[src/rtl/t05_histogram_rmw_if.sv]
// ---------------------------------------------------------------------------
// t05_histogram_rmw_if
//   Groups the symbol stream and the SRAM access port of the histogram
//   engine into one bundle.
//
//   Symbol stream : sym_i, sym_valid_i, sym_ready_o  (valid/ready handshake)
//   SRAM port     : sram_req_o, sram_we_o, sram_addr_o, sram_wdata_o,
//                   sram_rdata_i, sram_ack_i         (req held until ack)
//
//   modport master : the histogram engine (consumes symbols, owns the SRAM port)
//   modport slave  : the environment (symbol source plus SRAM)
// ---------------------------------------------------------------------------
interface t05_histogram_rmw_if #(
    parameter int SYM_W = 8,
    parameter int CNT_W = 32
);
    logic [SYM_W-1:0] sym_i;
    logic             sym_valid_i;
    logic             sym_ready_o;

    logic             sram_req_o;
    logic             sram_we_o;
    logic [SYM_W-1:0] sram_addr_o;
    logic [CNT_W-1:0] sram_wdata_o;
    logic [CNT_W-1:0] sram_rdata_i;
    logic             sram_ack_i;

    modport master (
        input  sym_i, sym_valid_i, sram_rdata_i, sram_ack_i,
        output sym_ready_o, sram_req_o, sram_we_o, sram_addr_o, sram_wdata_o
    );

    modport slave (
        output sym_i, sym_valid_i, sram_rdata_i, sram_ack_i,
        input  sym_ready_o, sram_req_o, sram_we_o, sram_addr_o, sram_wdata_o
    );
endinterface

[src/rtl/t05_histogram_rmw.sv]
// ---------------------------------------------------------------------------
// t05_histogram_rmw
//   Symbol histogram engine. Each accepted symbol increments its bin, held
//   in external SRAM, through a read-modify-write. Bins saturate at all-ones.
//   Also provides a hardware clear sweep over every bin, an end-of-file
//   symbol that stops the stream, and a running total of counted symbols.
//
// Ports
//   clk         system clock, rising edge
//   nrst        synchronous active-low reset
//   clear_i     request clear of all bins, total_o, eof_o and sat_o
//   bus         symbol handshake plus SRAM port (t05_histogram_rmw_if.master)
//   total_o     non-EOF symbols counted since last clear (saturating)
//   complete_o  one-cycle pulse per finished bin update
//   eof_o       level: EOF symbol seen
//   sat_o       sticky: some bin saturated
//   busy_o      high while clearing or running a read-modify-write
// ---------------------------------------------------------------------------
module t05_histogram_rmw #(
    parameter int               SYM_W          = 8,
    parameter int               CNT_W          = 32,
    parameter int               TOT_W          = 32,
    parameter logic [SYM_W-1:0] EOF_SYM        = 8'h1A,
    parameter bit               CLEAR_ON_RESET = 1'b1
) (
    input  logic                       clk,
    input  logic                       nrst,
    input  logic                       clear_i,
    t05_histogram_rmw_if.master        bus,
    output logic [TOT_W-1:0]           total_o,
    output logic                       complete_o,
    output logic                       eof_o,
    output logic                       sat_o,
    output logic                       busy_o
);

    // ST_RST is a one-cycle quiet state after reset so that every output,
    // including sram_req_o and sym_ready_o, is low in the cycle after nrst.
    typedef enum logic [2:0] {
        ST_RST,
        ST_CLEAR,
        ST_IDLE,
        ST_RD,
        ST_WR,
        ST_DONE
    } state_e;

    state_e           state_q, state_d;
    logic [SYM_W-1:0] addr_q, addr_d;      // sweep address in CLEAR, latched symbol in RD/WR
    logic [CNT_W-1:0] rdata_q, rdata_d;    // bin value captured on the read ack
    logic [TOT_W-1:0] total_q, total_d;
    logic             eof_q, eof_d;
    logic             sat_q, sat_d;
    logic             clr_pend_q, clr_pend_d;
    logic             complete_q, complete_d;

    logic             start_clear;
    logic             sym_ready;
    logic             sram_req;
    logic             sram_we;
    logic [CNT_W-1:0] sram_wdata;

    // Saturating increment of the captured bin value; constant during WR,
    // so the write data stays stable while req is held.
    logic             rd_full;
    logic [CNT_W-1:0] bin_inc;

    assign rd_full = (rdata_q == '1);
    assign bin_inc = rd_full ? rdata_q : rdata_q + CNT_W'(1);

    // NOTE: sequential state uses non-blocking assignments only, so every
    // register samples the pre-edge value of its _d signal.
    always_ff @(posedge clk) begin
        if (!nrst) begin
            state_q    <= ST_RST;
            addr_q     <= '0;
            rdata_q    <= '0;
            total_q    <= '0;
            eof_q      <= 1'b0;
            sat_q      <= 1'b0;
            clr_pend_q <= 1'b0;
            complete_q <= 1'b0;
        end else begin
            state_q    <= state_d;
            addr_q     <= addr_d;
            rdata_q    <= rdata_d;
            total_q    <= total_d;
            eof_q      <= eof_d;
            sat_q      <= sat_d;
            clr_pend_q <= clr_pend_d;
            complete_q <= complete_d;
        end
    end

    always_comb begin
        // NOTE: every signal written here gets a default first; a path that
        // skips an assignment would otherwise infer a latch.
        state_d     = state_q;
        addr_d      = addr_q;
        rdata_d     = rdata_q;
        total_d     = total_q;
        eof_d       = eof_q;
        sat_d       = sat_q;
        clr_pend_d  = clr_pend_q;
        complete_d  = 1'b0;
        start_clear = 1'b0;
        sym_ready   = 1'b0;
        sram_req    = 1'b0;
        sram_we     = 1'b0;
        sram_wdata  = '0;

        unique case (state_q)
            ST_RST: begin
                state_d = CLEAR_ON_RESET ? ST_CLEAR : ST_IDLE;
            end

            ST_CLEAR: begin
                // clear_i is deliberately ignored: a sweep is already running.
                sram_req = 1'b1;
                sram_we  = 1'b1;
                if (bus.sram_ack_i) begin
                    if (addr_q == '1) begin
                        state_d = ST_IDLE;
                        addr_d  = '0;
                    end else begin
                        addr_d = addr_q + SYM_W'(1);
                    end
                end
            end

            ST_IDLE: begin
                // Ready drops with a clear request in the same cycle so that a
                // symbol is never handshaked and then dropped in favour of it.
                sym_ready = !(clear_i || clr_pend_q);
                if (clear_i || clr_pend_q) begin
                    start_clear = 1'b1;
                end else if (bus.sym_valid_i) begin
                    addr_d = bus.sym_i;
                    if (bus.sym_i == EOF_SYM) begin
                        eof_d   = 1'b1;
                        state_d = ST_DONE;
                    end else begin
                        state_d = ST_RD;
                    end
                end
            end

            ST_RD: begin
                sram_req = 1'b1;
                if (clear_i) clr_pend_d = 1'b1;
                if (bus.sram_ack_i) begin
                    rdata_d = bus.sram_rdata_i;
                    state_d = ST_WR;
                end
            end

            ST_WR: begin
                sram_req   = 1'b1;
                sram_we    = 1'b1;
                sram_wdata = bin_inc;
                if (clear_i) clr_pend_d = 1'b1;
                if (bus.sram_ack_i) begin
                    complete_d = 1'b1;
                    sat_d      = sat_q | rd_full;
                    total_d    = (total_q == '1) ? total_q : total_q + TOT_W'(1);
                    state_d    = ST_IDLE;
                end
            end

            ST_DONE: begin
                if (clear_i) start_clear = 1'b1;
            end

            default: begin
                state_d = ST_RST;
            end
        endcase

        // Entering the sweep resets all accumulated status in one place.
        if (start_clear) begin
            state_d    = ST_CLEAR;
            addr_d     = '0;
            total_d    = '0;
            eof_d      = 1'b0;
            sat_d      = 1'b0;
            clr_pend_d = 1'b0;
        end
    end

    assign bus.sym_ready_o  = sym_ready;
    assign bus.sram_req_o   = sram_req;
    assign bus.sram_we_o    = sram_we;
    assign bus.sram_addr_o  = addr_q;
    assign bus.sram_wdata_o = sram_wdata;

    assign total_o    = total_q;
    assign complete_o = complete_q;
    assign eof_o      = eof_q;
    assign sat_o      = sat_q;
    assign busy_o     = (state_q == ST_CLEAR) || (state_q == ST_RD) || (state_q == ST_WR);

endmodule
[src/flat_wrapper.sv]
// flat-port wrapper written by rule: the top's interface ports become plain ports
module t05_histogram_rmw_flat 
#(
    parameter int               SYM_W          = 8,
    parameter int               CNT_W          = 32,
    parameter int               TOT_W          = 32,
    parameter logic [SYM_W-1:0] EOF_SYM        = 8'h1A,
    parameter bit               CLEAR_ON_RESET = 1'b1
)
  (clk, nrst, clear_i, total_o, complete_o, eof_o, sat_o, busy_o, bus_sym_i, bus_sym_valid_i, bus_sram_rdata_i, bus_sram_ack_i, bus_sym_ready_o, bus_sram_req_o, bus_sram_we_o, bus_sram_addr_o, bus_sram_wdata_o);
  t05_histogram_rmw_if #(.SYM_W(SYM_W), .CNT_W(CNT_W)) bus_i ();
  input  logic clk;
  input  logic nrst;
  input  logic clear_i;
  output logic [TOT_W-1:0] total_o;
  output logic complete_o;
  output logic eof_o;
  output logic sat_o;
  output logic busy_o;
  input wire logic [$bits(bus_i.sym_i)-1:0] bus_sym_i;
  input wire logic [$bits(bus_i.sym_valid_i)-1:0] bus_sym_valid_i;
  input wire logic [$bits(bus_i.sram_rdata_i)-1:0] bus_sram_rdata_i;
  input wire logic [$bits(bus_i.sram_ack_i)-1:0] bus_sram_ack_i;
  output wire logic [$bits(bus_i.sym_ready_o)-1:0] bus_sym_ready_o;
  output wire logic [$bits(bus_i.sram_req_o)-1:0] bus_sram_req_o;
  output wire logic [$bits(bus_i.sram_we_o)-1:0] bus_sram_we_o;
  output wire logic [$bits(bus_i.sram_addr_o)-1:0] bus_sram_addr_o;
  output wire logic [$bits(bus_i.sram_wdata_o)-1:0] bus_sram_wdata_o;
  assign bus_i.sym_i = bus_sym_i;
  assign bus_i.sym_valid_i = bus_sym_valid_i;
  assign bus_i.sram_rdata_i = bus_sram_rdata_i;
  assign bus_i.sram_ack_i = bus_sram_ack_i;
  assign bus_sym_ready_o = bus_i.sym_ready_o;
  assign bus_sram_req_o = bus_i.sram_req_o;
  assign bus_sram_we_o = bus_i.sram_we_o;
  assign bus_sram_addr_o = bus_i.sram_addr_o;
  assign bus_sram_wdata_o = bus_i.sram_wdata_o;
  t05_histogram_rmw #(.SYM_W(SYM_W), .CNT_W(CNT_W), .TOT_W(TOT_W), .EOF_SYM(EOF_SYM), .CLEAR_ON_RESET(CLEAR_ON_RESET)) u_core (.clk(clk), .nrst(nrst), .clear_i(clear_i), .bus(bus_i), .total_o(total_o), .complete_o(complete_o), .eof_o(eof_o), .sat_o(sat_o), .busy_o(busy_o));
endmodule
[config.mk]
export PLATFORM = ihp-sg13g2
export DESIGN_NAME = t05_histogram_rmw_flat
export DESIGN_NICKNAME = d
export VERILOG_FILES = /design/src/rtl/t05_histogram_rmw_if.sv /design/src/rtl/t05_histogram_rmw.sv /design/src/flat_wrapper.sv
export SDC_FILE = /design/constraint.sdc
export NUM_CORES = 1
export LEC_CHECK = 0
export ABC_AREA = 1
export BUFFER_PORTS_ARGS = -buffer_cell sg13g2_buf_2
export CAP_MARGIN = 10
export CORE_ASPECT_RATIO = 0.75
export CORE_UTILIZATION = 54
export DETAILED_ROUTE_END_ITERATION = 12
export PLACE_DENSITY_LB_ADDON = 0.25
export RECOVER_POWER = 25
export SYNTH_ARGS = -nofsm -noshare
export SYNTH_HDL_FRONTEND = slang
export SYNTH_SLANG_ARGS = --single-unit
[constraint.sdc]
create_clock -name clk -period 4 [get_ports clk]
set_input_delay 0.4 -clock clk [delete_from_list [all_inputs] [get_ports clk]]
set_output_delay 0.4 -clock clk [all_outputs]
set_load 0.01 [all_outputs]
==> flow_summary_export.csv, run 1 <==
group,metric,value,unit
run,max-cap-violations,0,
pwr,sw_frac_of_total,20.7,%
die,io_pins,124,
logic_synthesis,syn_avg_cell_area,14.5,µm²
place,io_buffers,123,
die,dieHeight,141,µm
pwr,p_seq_share,50.3,%
logic_synthesis,yosysTopAreaCell,"dfrbpq_1",
critical_path,slowest_stage,"dfrbpq_1",
clock_tree,clock_sinks,79,
logic_synthesis,ys_types,27,
finish,layout.nets,854,
place,pre_cts_slack,-1.44,ps
finish,antenna_cells,0,
clock_tree,htreeDepth,4,
global_routing,grt_max_degree,17,
finish,fill_cells,698,
global_routing,metal3_usage,14.6,%
global_routing,antenna_found_initial,0,
routing,drtIter0Drc,255,
routing,drt-pass1-iter-count,4,
clock_tree,clk_latency,290,ps
finish,drive_gt1_share,16.6,%
logic_synthesis,synth_ff_type,"dfrbpq_1",
logic_synthesis,seq_area_frac_synth,47.7,%
timing,tightestPinTransition,334,ps
clock_tree,clk_pin_slew,30,ps
routing,drc_errors,0,
global_routing,grtUsagemetal2,24.3,%
critical_path,start_kind,"register",
clock_tree,clk_path_buf_depth,2,
pwr,cell_internal_pwr,0.00184,W
timing,setup_viol,0,
routing,viasPerCell,5.47,
pwr,power_density,218,nW/µm²
timing,maxSlewViolCount,0,
die,initial_core_util,56.3,%
timing,max_freq,265,MHz
run_status,violations,"fanout limit",
critical_path,arrival,3380,ps
critical_path,critPathMostFrequentCell,"nor3_2",
critical_path,cp_cell_sequence,"nand2_2 -> nor3_2 -> nand4_1 -> nor3_2 -> nand4_1 -> buf_2 -> nor3_2 -> nand4_1 -> buf_2 -> nor3_2 -> nand4_1 -> buf_2 -> nor3_2 -> nand3_1 -> nor3_2 -> nand3_1 -> buf_1 -> buf_1 -> a21oi_2 -> buf_2",
logic_synthesis,yosys_register_bits,79,
die,dieArea,24900,µm²
critical_path,crit_fanout,5,
critical_path,path_buf_inv,6,
global_routing,grt_util_metal4,0.0553,%
die,core-area,14400,µm²
logic_synthesis,synth_area_leaders,"dfrbpq_1, a21oi_1, o21ai_1",
pwr,comb_power_share,13.1,%
die,die_w,177,µm
timing,drv_fanout,1,
hold_path,hp-class,"reg2reg",
routing,dr_total_vias,4419,
finish,fin_util,73.9,%
timing,finClkSkew,8.08,ps
routing,routedWlPerCell,21.8,µm
pwr,clockPowerShare,36.5,%
timing,hold_violations,0,
pwr,power_leakage,295,nW
place,routabilityCongestion,0.523,
pwr,p_sw,0.000481,W
clock_tree,numCtsBuffers,17,
critical_path,cp-end-kind,"output pin",
routing,routed_wl,17.6,mm
global_routing,grt_usage,9.45,%
critical_path,slowest_delay,230,ps
timing,layout_setup_ws,222,ps
logic_synthesis,synthesis.area,8120,µm²
timing,min_period_over_period,94.5,%
die,nWellTaps,0,
die,rows,27,
timing,min_period,3780,ps
logic_synthesis,yosys_warnings,1,
timing,relSlewSlack,86.7,%
timing,setup_tns,0,ps
run_status,outcome,"complete, but fails checks",
global_routing,grt-busiest-layer,"Metal2",
pwr,vdd_drop_max,2.58,mV
critical_path,cp_top_family,"simple AND/OR/NAND/NOR gates",
clock_tree,tritoncts,"built",
critical_path,r2r_slack,890,ps
critical_path,crit_required,3600,ps
global_routing,grt_pass1_wl,27.4,mm
logic_synthesis,netlist.area_leader.share,47.7,%
global_routing,grt_pass1_vias,4363,
routing,drtAntennaViolNets,0,
finish,syn2layout_area_growth,31.1,%
logic_synthesis,syn_inst,558,
clock_tree,root_buffer,"buf_8",
place,dp_hpwl,13.6,mm
global_routing,grt_overflow,0,
critical_path,crit_type,"reg2out",
-- cell usage in the layout, fill, tap and decap left out, types with 2 or more instances in the layout --
cell and n:
buf_1 94, buf_2 88, a21oi_1 84, inv_1 81
dfrbpq_1 79, tiehi 79, o21ai_1 60, nor2_1 44
nand2_1 41, nor3_1 27, a21oi_2 20, xnor2_1 18
buf_16 16, nand3_1 14, nor2b_1 13, nand2b_1 11
nand4_1 9, nor3_2 6, and2_1 6, a221oi_1 5
nor4_1 4, and3_1 2
-- worst min-delay path: cells and delay by family (launching register included) --
family | cells | cell delay (ps)
AND/OR/NAND/NOR | 1 | 40
AO/OA/AOI/OAI | 1 | 50
flip-flops | 1 | 180
-- layer usage --
layer,vias up,wire length [µm]
Metal1,2337,-
Metal2,1960,9620
Metal3,122,7480
Metal4,0,488
Metal5,-,0
-- sequential cells by signal, summed over array words and instances (netlist names) --
register,flops
u_core.bus.sram_addr_o,8
u_core.total_o,32
u_core.sat_o,1
u_core.state_q,3
u_core.complete_o,1
u_core.eof_o,1
u_core.rdata_q,32
u_core.clr_pend_q,1
-- final timing paths --
path         depth (start not counted)              endpoint                from
max                                 20  bus_sram_wdata_o[21]   u_core.rdata_q[0]
max reg2reg                         25     u_core.total_o[5]   u_core.total_o[1]
min reg2reg                          2    u_core.total_o[24]  u_core.total_o[24]
min                                  2    u_core.total_o[24]  u_core.total_o[24]
-- cell type report --
cell class	count	area, µm²	share of cell area, %
Inverter	81	443	4.16
Tie cell	79	573	5.39
Sequential cell	79	3870	36.4
Multi-Input combinational cell	368	3500	32.9
Clock inverter	1	5.44	0.0512
Clock buffer	17	749	7.04
Timing Repair Buffer	183	1500	14.1
-- cells by family (layout without fill, tap and decap cells) --
| kind of cell | after synthesis | count (layout) | synth area share [%] |
|---|---|---|---|
| AOI/OAI and AO/OA | 170 | 170 | 20.7 |
| xor gates and xnor gates | 18 | 18 | 3.22 |
| buffers and inverters | 110 | 282 | 9.08 |
| DFF | 79 | 79 | 47.7 |
| other | 1 | 79 | 0.0894 |
| and+or+nand+nor | 180 | 180 | 19.2 |
-- cells in the mapped netlist, types with 4 or more instances --
| cell type | count |
|---|---|
| buf_1 | 26 |
| a21oi_1 | 84 |
| xnor2_1 | 18 |
| nand2b_1 | 11 |
| nand2_1 | 41 |
| inv_1 | 80 |
| o21ai_1 | 60 |
| nand3_1 | 14 |
| a21oi_2 | 20 |
| nor2b_1 | 13 |
| and2_1 | 6 |
| nor3_1 | 27 |
| nand4_1 | 9 |
| dfrbpq_1 | 79 |
| nor3_2 | 6 |
| a221oi_1 | 5 |
| nor2_1 | 44 |
| nor4_1 | 4 |
-- stage by stage --
step | cells | power, W | instance area (µm²) | hold slack [ps]
floorplan | 636 | 0.00137 | 8680 | 276
global placement | 767 | 0.00147 | 9770 | 287
detailed placement | 767 | 0.00148 | 9770 | 295
CTS | 789 | 0.00233 | 10600 | 298
global route | 808 | 0.00240 | 10600 | 300
finish | 808 | 0.00232 | 10600 | 297
-- power groups by stage --
stage                     clock (W)  sequential, W  combinational (W)
after floorplan                   0        0.00117           0.000200
after global placement            0        0.00118           0.000291
after detailed placement          0        0.00118           0.000300
after CTS                  0.000860        0.00117           0.000303
after global routing       0.000891        0.00117           0.000341
final                      0.000847        0.00117           0.000304
-- timing repair --
action,4_1_cts,5_1_grt
setup buffers,4,19
hold buffers,0,0
resized for setup,0,0
endpoints found under the setup margin,28,30
pin swaps,3,5
Power figures use the tool's default switching activity.
==> inputs of run 2 (changes only) <==
- CORE_MARGIN: unset -> 20
- CTS_CLUSTER_DIAMETER: unset -> 50
==> run 2 against run 1 <==
  * The run still ends with fanout limit unresolved
  * Final area decreased by 0.82%
  * First-iteration DRC count shrank 9.4%
  * Worst hold slack improved by 1.6 ps
  * Register-to-register slack worse by 200 ps
  * Cell count decreased by 1.4%
  * Power increased by 0.28%
  * Sequential power barely moved
  * Die area up 6.5%
  * Critical endpoint is now bus_sram_wdata_o[23]
  * Largest cell class unchanged
==> flow_summary_export.csv, run 2 (synthesis gave the netlist of run 1 again) <==
group,metric,value,unit
die,die_w,182,µm
finish,final_common_cell,"buf_2",
finish,multi_input_area,3500,µm²
critical_path,r2r_cells,25,
critical_path,worstReg2RegEnd,"u_core.total_o[5]",
timing,drv_fanout,1,
finish,drive_gt1_share,16.7,%
critical_path,crit_type,"reg2out",
clock_tree,numCtsBuffers,17,
die,io_pins,124,
finish,final_cell_mix,"buf_2, a21oi_1, buf_1, inv_1",
die,nWellTaps,0,
critical_path,start_kind,"register",
timing,min_period_over_period,93.5,%
clock_tree,hold_buffers,0,
timing,min_period,3740,ps
routing,drt-pass1-iter-count,4,
timing,tightestPinTransition,315,ps
timing,setup_viol,0,
critical_path,worstReg2RegStart,"u_core.total_o[1]",
critical_path,crit_fanout,7,
routing,drtAntennaViolNets,0,
routing,routed_wl,17.8,mm
run_status,outcome,"complete, but fails checks",
clock_tree,cts_resized,0,
finish,fill_cells,690,
finish,antenna_cells,0,
global_routing,grt_overflow,0,
die,core-area,14400,µm²
timing,maxSlewViolCount,0,
place,routabilityCongestion,0.539,
routing,drtIter0Drc,231,
timing,layout_setup_ws,260,ps
place,placed_cells,768,
routing,drc_errors,0,
clock_tree,root_buffer,"buf_8",
die,rows,27,
pwr,power_density,220,nW/µm²
die,initial_core_util,56.3,%
pwr,vdd_drop_max,1.87,mV
run,max-cap-violations,0,
clock_tree,htreeDepth,4,
timing,finClkSkew,4.82,ps
clock_tree,clk_path_buf_depth,2,
finish,finalNonFillerCells,797,
global_routing,grt_pass1_vias,4319,
routing,metal2_length,9.80,mm
critical_path,cp-end-kind,"output pin",
finish,layout.nets,843,
clock_tree,tritoncts,"built",
hold_path,worstHoldPathCells,2,
place,pre_cts_slack,167,ps
global_routing,grt_max_degree,17,
hold_path,min_from,"u_core.total_o[24]",
finish,stdcell_area,10600,µm²
timing,hold_violations,0,
hold_path,holdPathEnd,"u_core.total_o[24]",
critical_path,r2r_slack,690,ps
run_status,violations,"fanout limit",
timing,max_freq,267,MHz
timing,setup_tns,0,ps
global_routing,grt_pass1_wl,27.4,mm
clock_tree,clock_sinks,79,
place,io_buffers,123,
die,dieHeight,146,µm
timing,relSlewSlack,87.4,%
routing,routedWlPerCell,22.3,µm
critical_path,arrival,3340,ps
hold_path,hp-class,"reg2reg",
pwr,power_leakage,300,nW
routing,metal3_length,7.58,mm
global_routing,antenna_found_initial,0,
global_routing,grt_usage,8.87,%
routing,dr_total_vias,4385,
clock_tree,clk_pin_slew,30,ps
critical_path,cp-startpoint,"u_core.rdata_q[0]",
place,dp_hpwl,14.4,mm
routing,viasPerCell,5.50,
routing,dr_wl_metal4,422,µm
finish,syn2layout_area_growth,30.0,%
place,placedInstanceArea,9780,µm²
clock_tree,clk_latency,290,ps
die,dieArea,26500,µm²
critical_path,crit_required,3600,ps
finish,regArea,3870,µm²
## run 2: timing repair
item                       CTS  global route
setup buffers                3             8
pin swaps                    1             4
setup endpoints to repair   26            32
hold endpoints to repair     0             0
## run 2: worst max path at each step
stage | slack [ps] | cells past startpoint | to
finish | 260 | 19 | bus_sram_wdata_o[23]
global route | -20 | 19 | bus_sram_wdata_o[3]
CTS | 30 | 17 | bus_sram_wdata_o[23]
detailed placement | 170 | 16 | bus_sram_wdata_o[23]
global placement | 460 | 16 | bus_sram_wdata_o[21]
floorplan | 920 | 16 | bus_sram_wdata_o[10]
## run 2: through the flow
stage	utilization [%]	power [W]	hold WS [ps]
floorplan	-	0.00137	276
global placement	67.9	0.00147	284
detailed placement	67.9	0.00148	291
CTS	73.3	0.00234	295
global route	73.3	0.00240	292
finish	73.3	0.00233	298
## run 2: area by class of cell
class | count | share of cell area [%]
tie | 79 | 5.43
timing repair buffer | 172 | 13.3
inverter | 81 | 4.20
sequential | 79 | 36.7
multi-input combinational | 368 | 33.2
clock inverter | 1 | 0.0516
clock buffer | 17 | 7.10
## run 2: critical path, cell delays in order, from the launching register on
cell	delay, ps
dfrbpq_1	220
nand2_2	90
nor3_2	150
nand4_1	130
buf_2	120
nor3_2	130
nand4_1	140
buf_2	110
nor3_2	140
nand4_1	220
nor3_2	190
nand4_1	280
nor3_2	180
nand3_1	170
nor3_2	180
nand3_1	130
buf_1	110
buf_1	180
a21oi_2	90
buf_2	100
## run 2: routing by layer
| layer | vias up | GRT usage, % | share of wire (%) |
|---|---|---|---|
| Metal3 | 96 | 13.6 | 43 |
| Metal1 | 2316 | - | - |
| Metal4 | 0 | 0.0339 | 2.4 |
| Metal5 | - | 0 | 0 |
| Metal2 | 1973 | 23.0 | 55 |
## run 2: power breakdown
part | internal (W) | switching (W) | total [W]
Clock | 0.000598 | 0.000254 | 0.000852
Combinational | 0.0000977 | 0.000210 | 0.000308
Sequential | 0.00114 | 0.0000245 | 0.00117
Total | 0.00184 | 0.000488 | 0.00233
==> inputs of run 3 (changes only) <==
- ABC_AREA: 1 -> 0
- CORE_UTILIZATION: 54 -> 56
==> run 3 against run 2 <==
  * The run still ends with fanout limit unresolved
  * Clock power hardly changed
  * Sequential share of layout area is 2.6 points lower
  * First-iteration DRC count is 21% higher
  * Clock-buffer cell count stayed put
  * Setup slack better by 1200 ps
  * Die area is 7.0% higher
  * Critical path type unchanged
==> flow_summary_export.csv, run 3 <==
group,metric,value,unit
routing,dr_wl_metal4,668,µm
run,max-cap-violations,0,
critical_path,slowest_delay,320,ps
global_routing,grt_usage,9.91,%
timing,drv_fanout,1,
logic_synthesis,yosysTopAreaCell,"dfrbpq_1",
routing,drc_errors,0,
timing,layout_setup_ws,1450,ps
logic_synthesis,synth_most_common_cell,"a21oi_1",
logic_synthesis,syn_inst,628,
clock_tree,hold_buffers,0,
timing,whs,273,ps
routing,viasPerCell,6.05,
run_status,outcome,"complete, but fails checks",
place,routabilityCongestion,0.554,
logic_synthesis,synthesis.area,9210,µm²
pwr,power_leakage,323,nW
global_routing,grt_max_degree,17,
finish,final_cell_mix,"buf_2, a21oi_1, buf_1, dfrbpq_1, tiehi",
timing,min_period_over_period,63.6,%
logic_synthesis,ys_types,33,
finish,drive_gt1_share,15.1,%
routing,metal2_length,10.9,mm
critical_path,cp_top_family,"simple AND/OR/NAND/NOR gates",
clock_tree,clock_sinks,79,
place,placed_cells,816,
finish,layout.nets,880,
timing,maxSlewViolCount,0,
timing,setup_tns,0,ps
die,rows,28,
timing,tightestPinTransition,418,ps
die,core-area,15600,µm²
clock_tree,cts_resized,0,
clock_tree,tritoncts,"built",
global_routing,grt_pass1_vias,4990,
run_status,violations,"fanout limit",
pwr,vdd_drop_max,4.30,mV
logic_synthesis,synth_area_leaders,"dfrbpq_1, a21oi_1, o21ai_1",
die,dieHeight,151,µm
global_routing,antenna_found_initial,0,
clock_tree,numCtsBuffers,17,
critical_path,slowest_stage,"nand4_1",
pwr,power_density,188,nW/µm²
die,io_pins,124,
clock_tree,clk_path_buf_depth,2,
routing,routedWlPerCell,25.0,µm
routing,metal3_length,9.28,mm
finish,final_common_cell,"buf_2",
timing,relSlewSlack,83.3,%
global_routing,grt_pass1_wl,32.2,mm
timing,max_freq,393,MHz
place,pre_cts_slack,1830,ps
critical_path,cp-end-kind,"output pin",
logic_synthesis,yosys_register_bits,79,
critical_path,path_buf_inv,2,
logic_synthesis,syn_avg_cell_area,14.7,µm²
clock_tree,root_buffer,"buf_8",
logic_synthesis,synth_commonest_cells,"a21oi_1, dfrbpq_1, nand2_1",
timing,hold_violations,0,
finish,syn2layout_area_growth,23.4,%
routing,routed_wl,20.8,mm
global_routing,grt_overflow,0,
routing,dr_total_vias,5049,
routing,drt-pass1-iter-count,4,
die,nWellTaps,0,
logic_synthesis,netlist.area_leader.share,42.0,%
timing,rsz0062_at_grt,"no",
critical_path,start_kind,"register",
die,die_w,188,µm
finish,fin_util,72.6,%
critical_path,crit_type,"reg2out",
critical_path,crit_required,3600,ps
hold_path,hp-class,"in2reg",
finish,finalNonFillerCells,834,
place,dp_hpwl,16.6,mm
clock_tree,clk_latency,300,ps
die,initial_core_util,58.8,%
finish,antenna_cells,0,
routing,drtIter0Drc,279,
critical_path,cp_cell_sequence,"and4_1 -> nand3_1 -> nor4_2 -> nand4_1 -> buf_1 -> a21oi_2 -> buf_2",
timing,min_period,2550,ps
clock_tree,htreeDepth,4,
clock_tree,cts_setup_buffers,0,
critical_path,arrival,2150,ps
logic_synthesis,seq_area_frac_synth,42.0,%
die,dieArea,28400,µm²
critical_path,crit_fanout,8,
clock_tree,clk_pin_slew,30,ps
timing,setup_viol,0,
logic_synthesis,synth_ff_type,"dfrbpq_1",
routing,drtAntennaViolNets,0,
place,io_buffers,123,
logic_synthesis,yosys_warnings,1,
timing,finClkSkew,9.11,ps
-- run 3: cell count changes in the layout (fill, tap and decap cells not counted), moves of 6 or more --
cell      before  now
xnor2_1       18   12
or3_1          0   27
nor2b_1       13    5
and4_1         0   12
and2_1         6   19
nand2_1       41   62
inv_1         81   24
nand2b_1      11   36
nand4_1        9   22
nand3_1       14   31
nor2_1        44   18
xor2_1         0    9
o21ai_1       60   52
-- run 3: layout make-up --
| class | instances | area [µm²] |
|---|---|---|
| clock inverter | 1 | 5.44 |
| inverter | 23 | 125 |
| sequential | 79 | 3870 |
| multi-input combinational | 468 | 4670 |
| tie | 79 | 573 |
| clock buffer | 17 | 749 |
| timing repair buffer | 167 | 1370 |
| fill | 761 | 4290 |
-- run 3: power breakdown --
part	total [W]	switching, W	internal, W
Combinational	0.000167	0.000102	0.0000655
Clock	0.000855	0.000256	0.000598
Sequential	0.00112	0.0000163	0.00110
-- run 3: per-stage QoR --
stage                     power (W)  cell area [µm²]
after floorplan             0.00123             9770
after global placement      0.00128            10700
after detailed placement    0.00129            10700
after CTS                   0.00215            11400
after global routing        0.00220            11400
final                       0.00214            11400
-- run 3: worst paths after layout --
check,endpoint,depth (start not counted),slack [ps],start
worst max register to register,u_core.sat_o,6,2120,u_core.rdata_q[0]
worst max-delay path,bus_sram_wdata_o[21],7,1450,u_core.rdata_q[0]
worst min-delay path,u_core.rdata_q[13],3,270,bus_sram_rdata_i[13]
worst min register to register,u_core.eof_o,2,280,u_core.eof_o
-- run 3: metal layers --
layer,global-route usage (%),part of all wire (%)
Metal2,25.3,52
Metal3,15.6,44
Metal4,0.115,3.2
Metal5,0,0
-- run 3: kinds of logic (layout without fill, tap and decap cells) --
group                     after synthesis  count (layout)  share of synthesized area (%)
and+or+nand+nor                       275             275                           28.5
AOI/OAI and AO/OA                     172             172                           18.9
buffers and inverters                  80             208                           7.19
DFF                                    79              79                           42.0
xor gates and xnor gates               21              21                           3.31
other                                   1              79                         0.0788
-- run 3: tightest hold or removal path, delay by kind of cell --
family	cells	cell delay [ps]
simple gates	1	30
buf+inv	1	60
compound gates	1	50
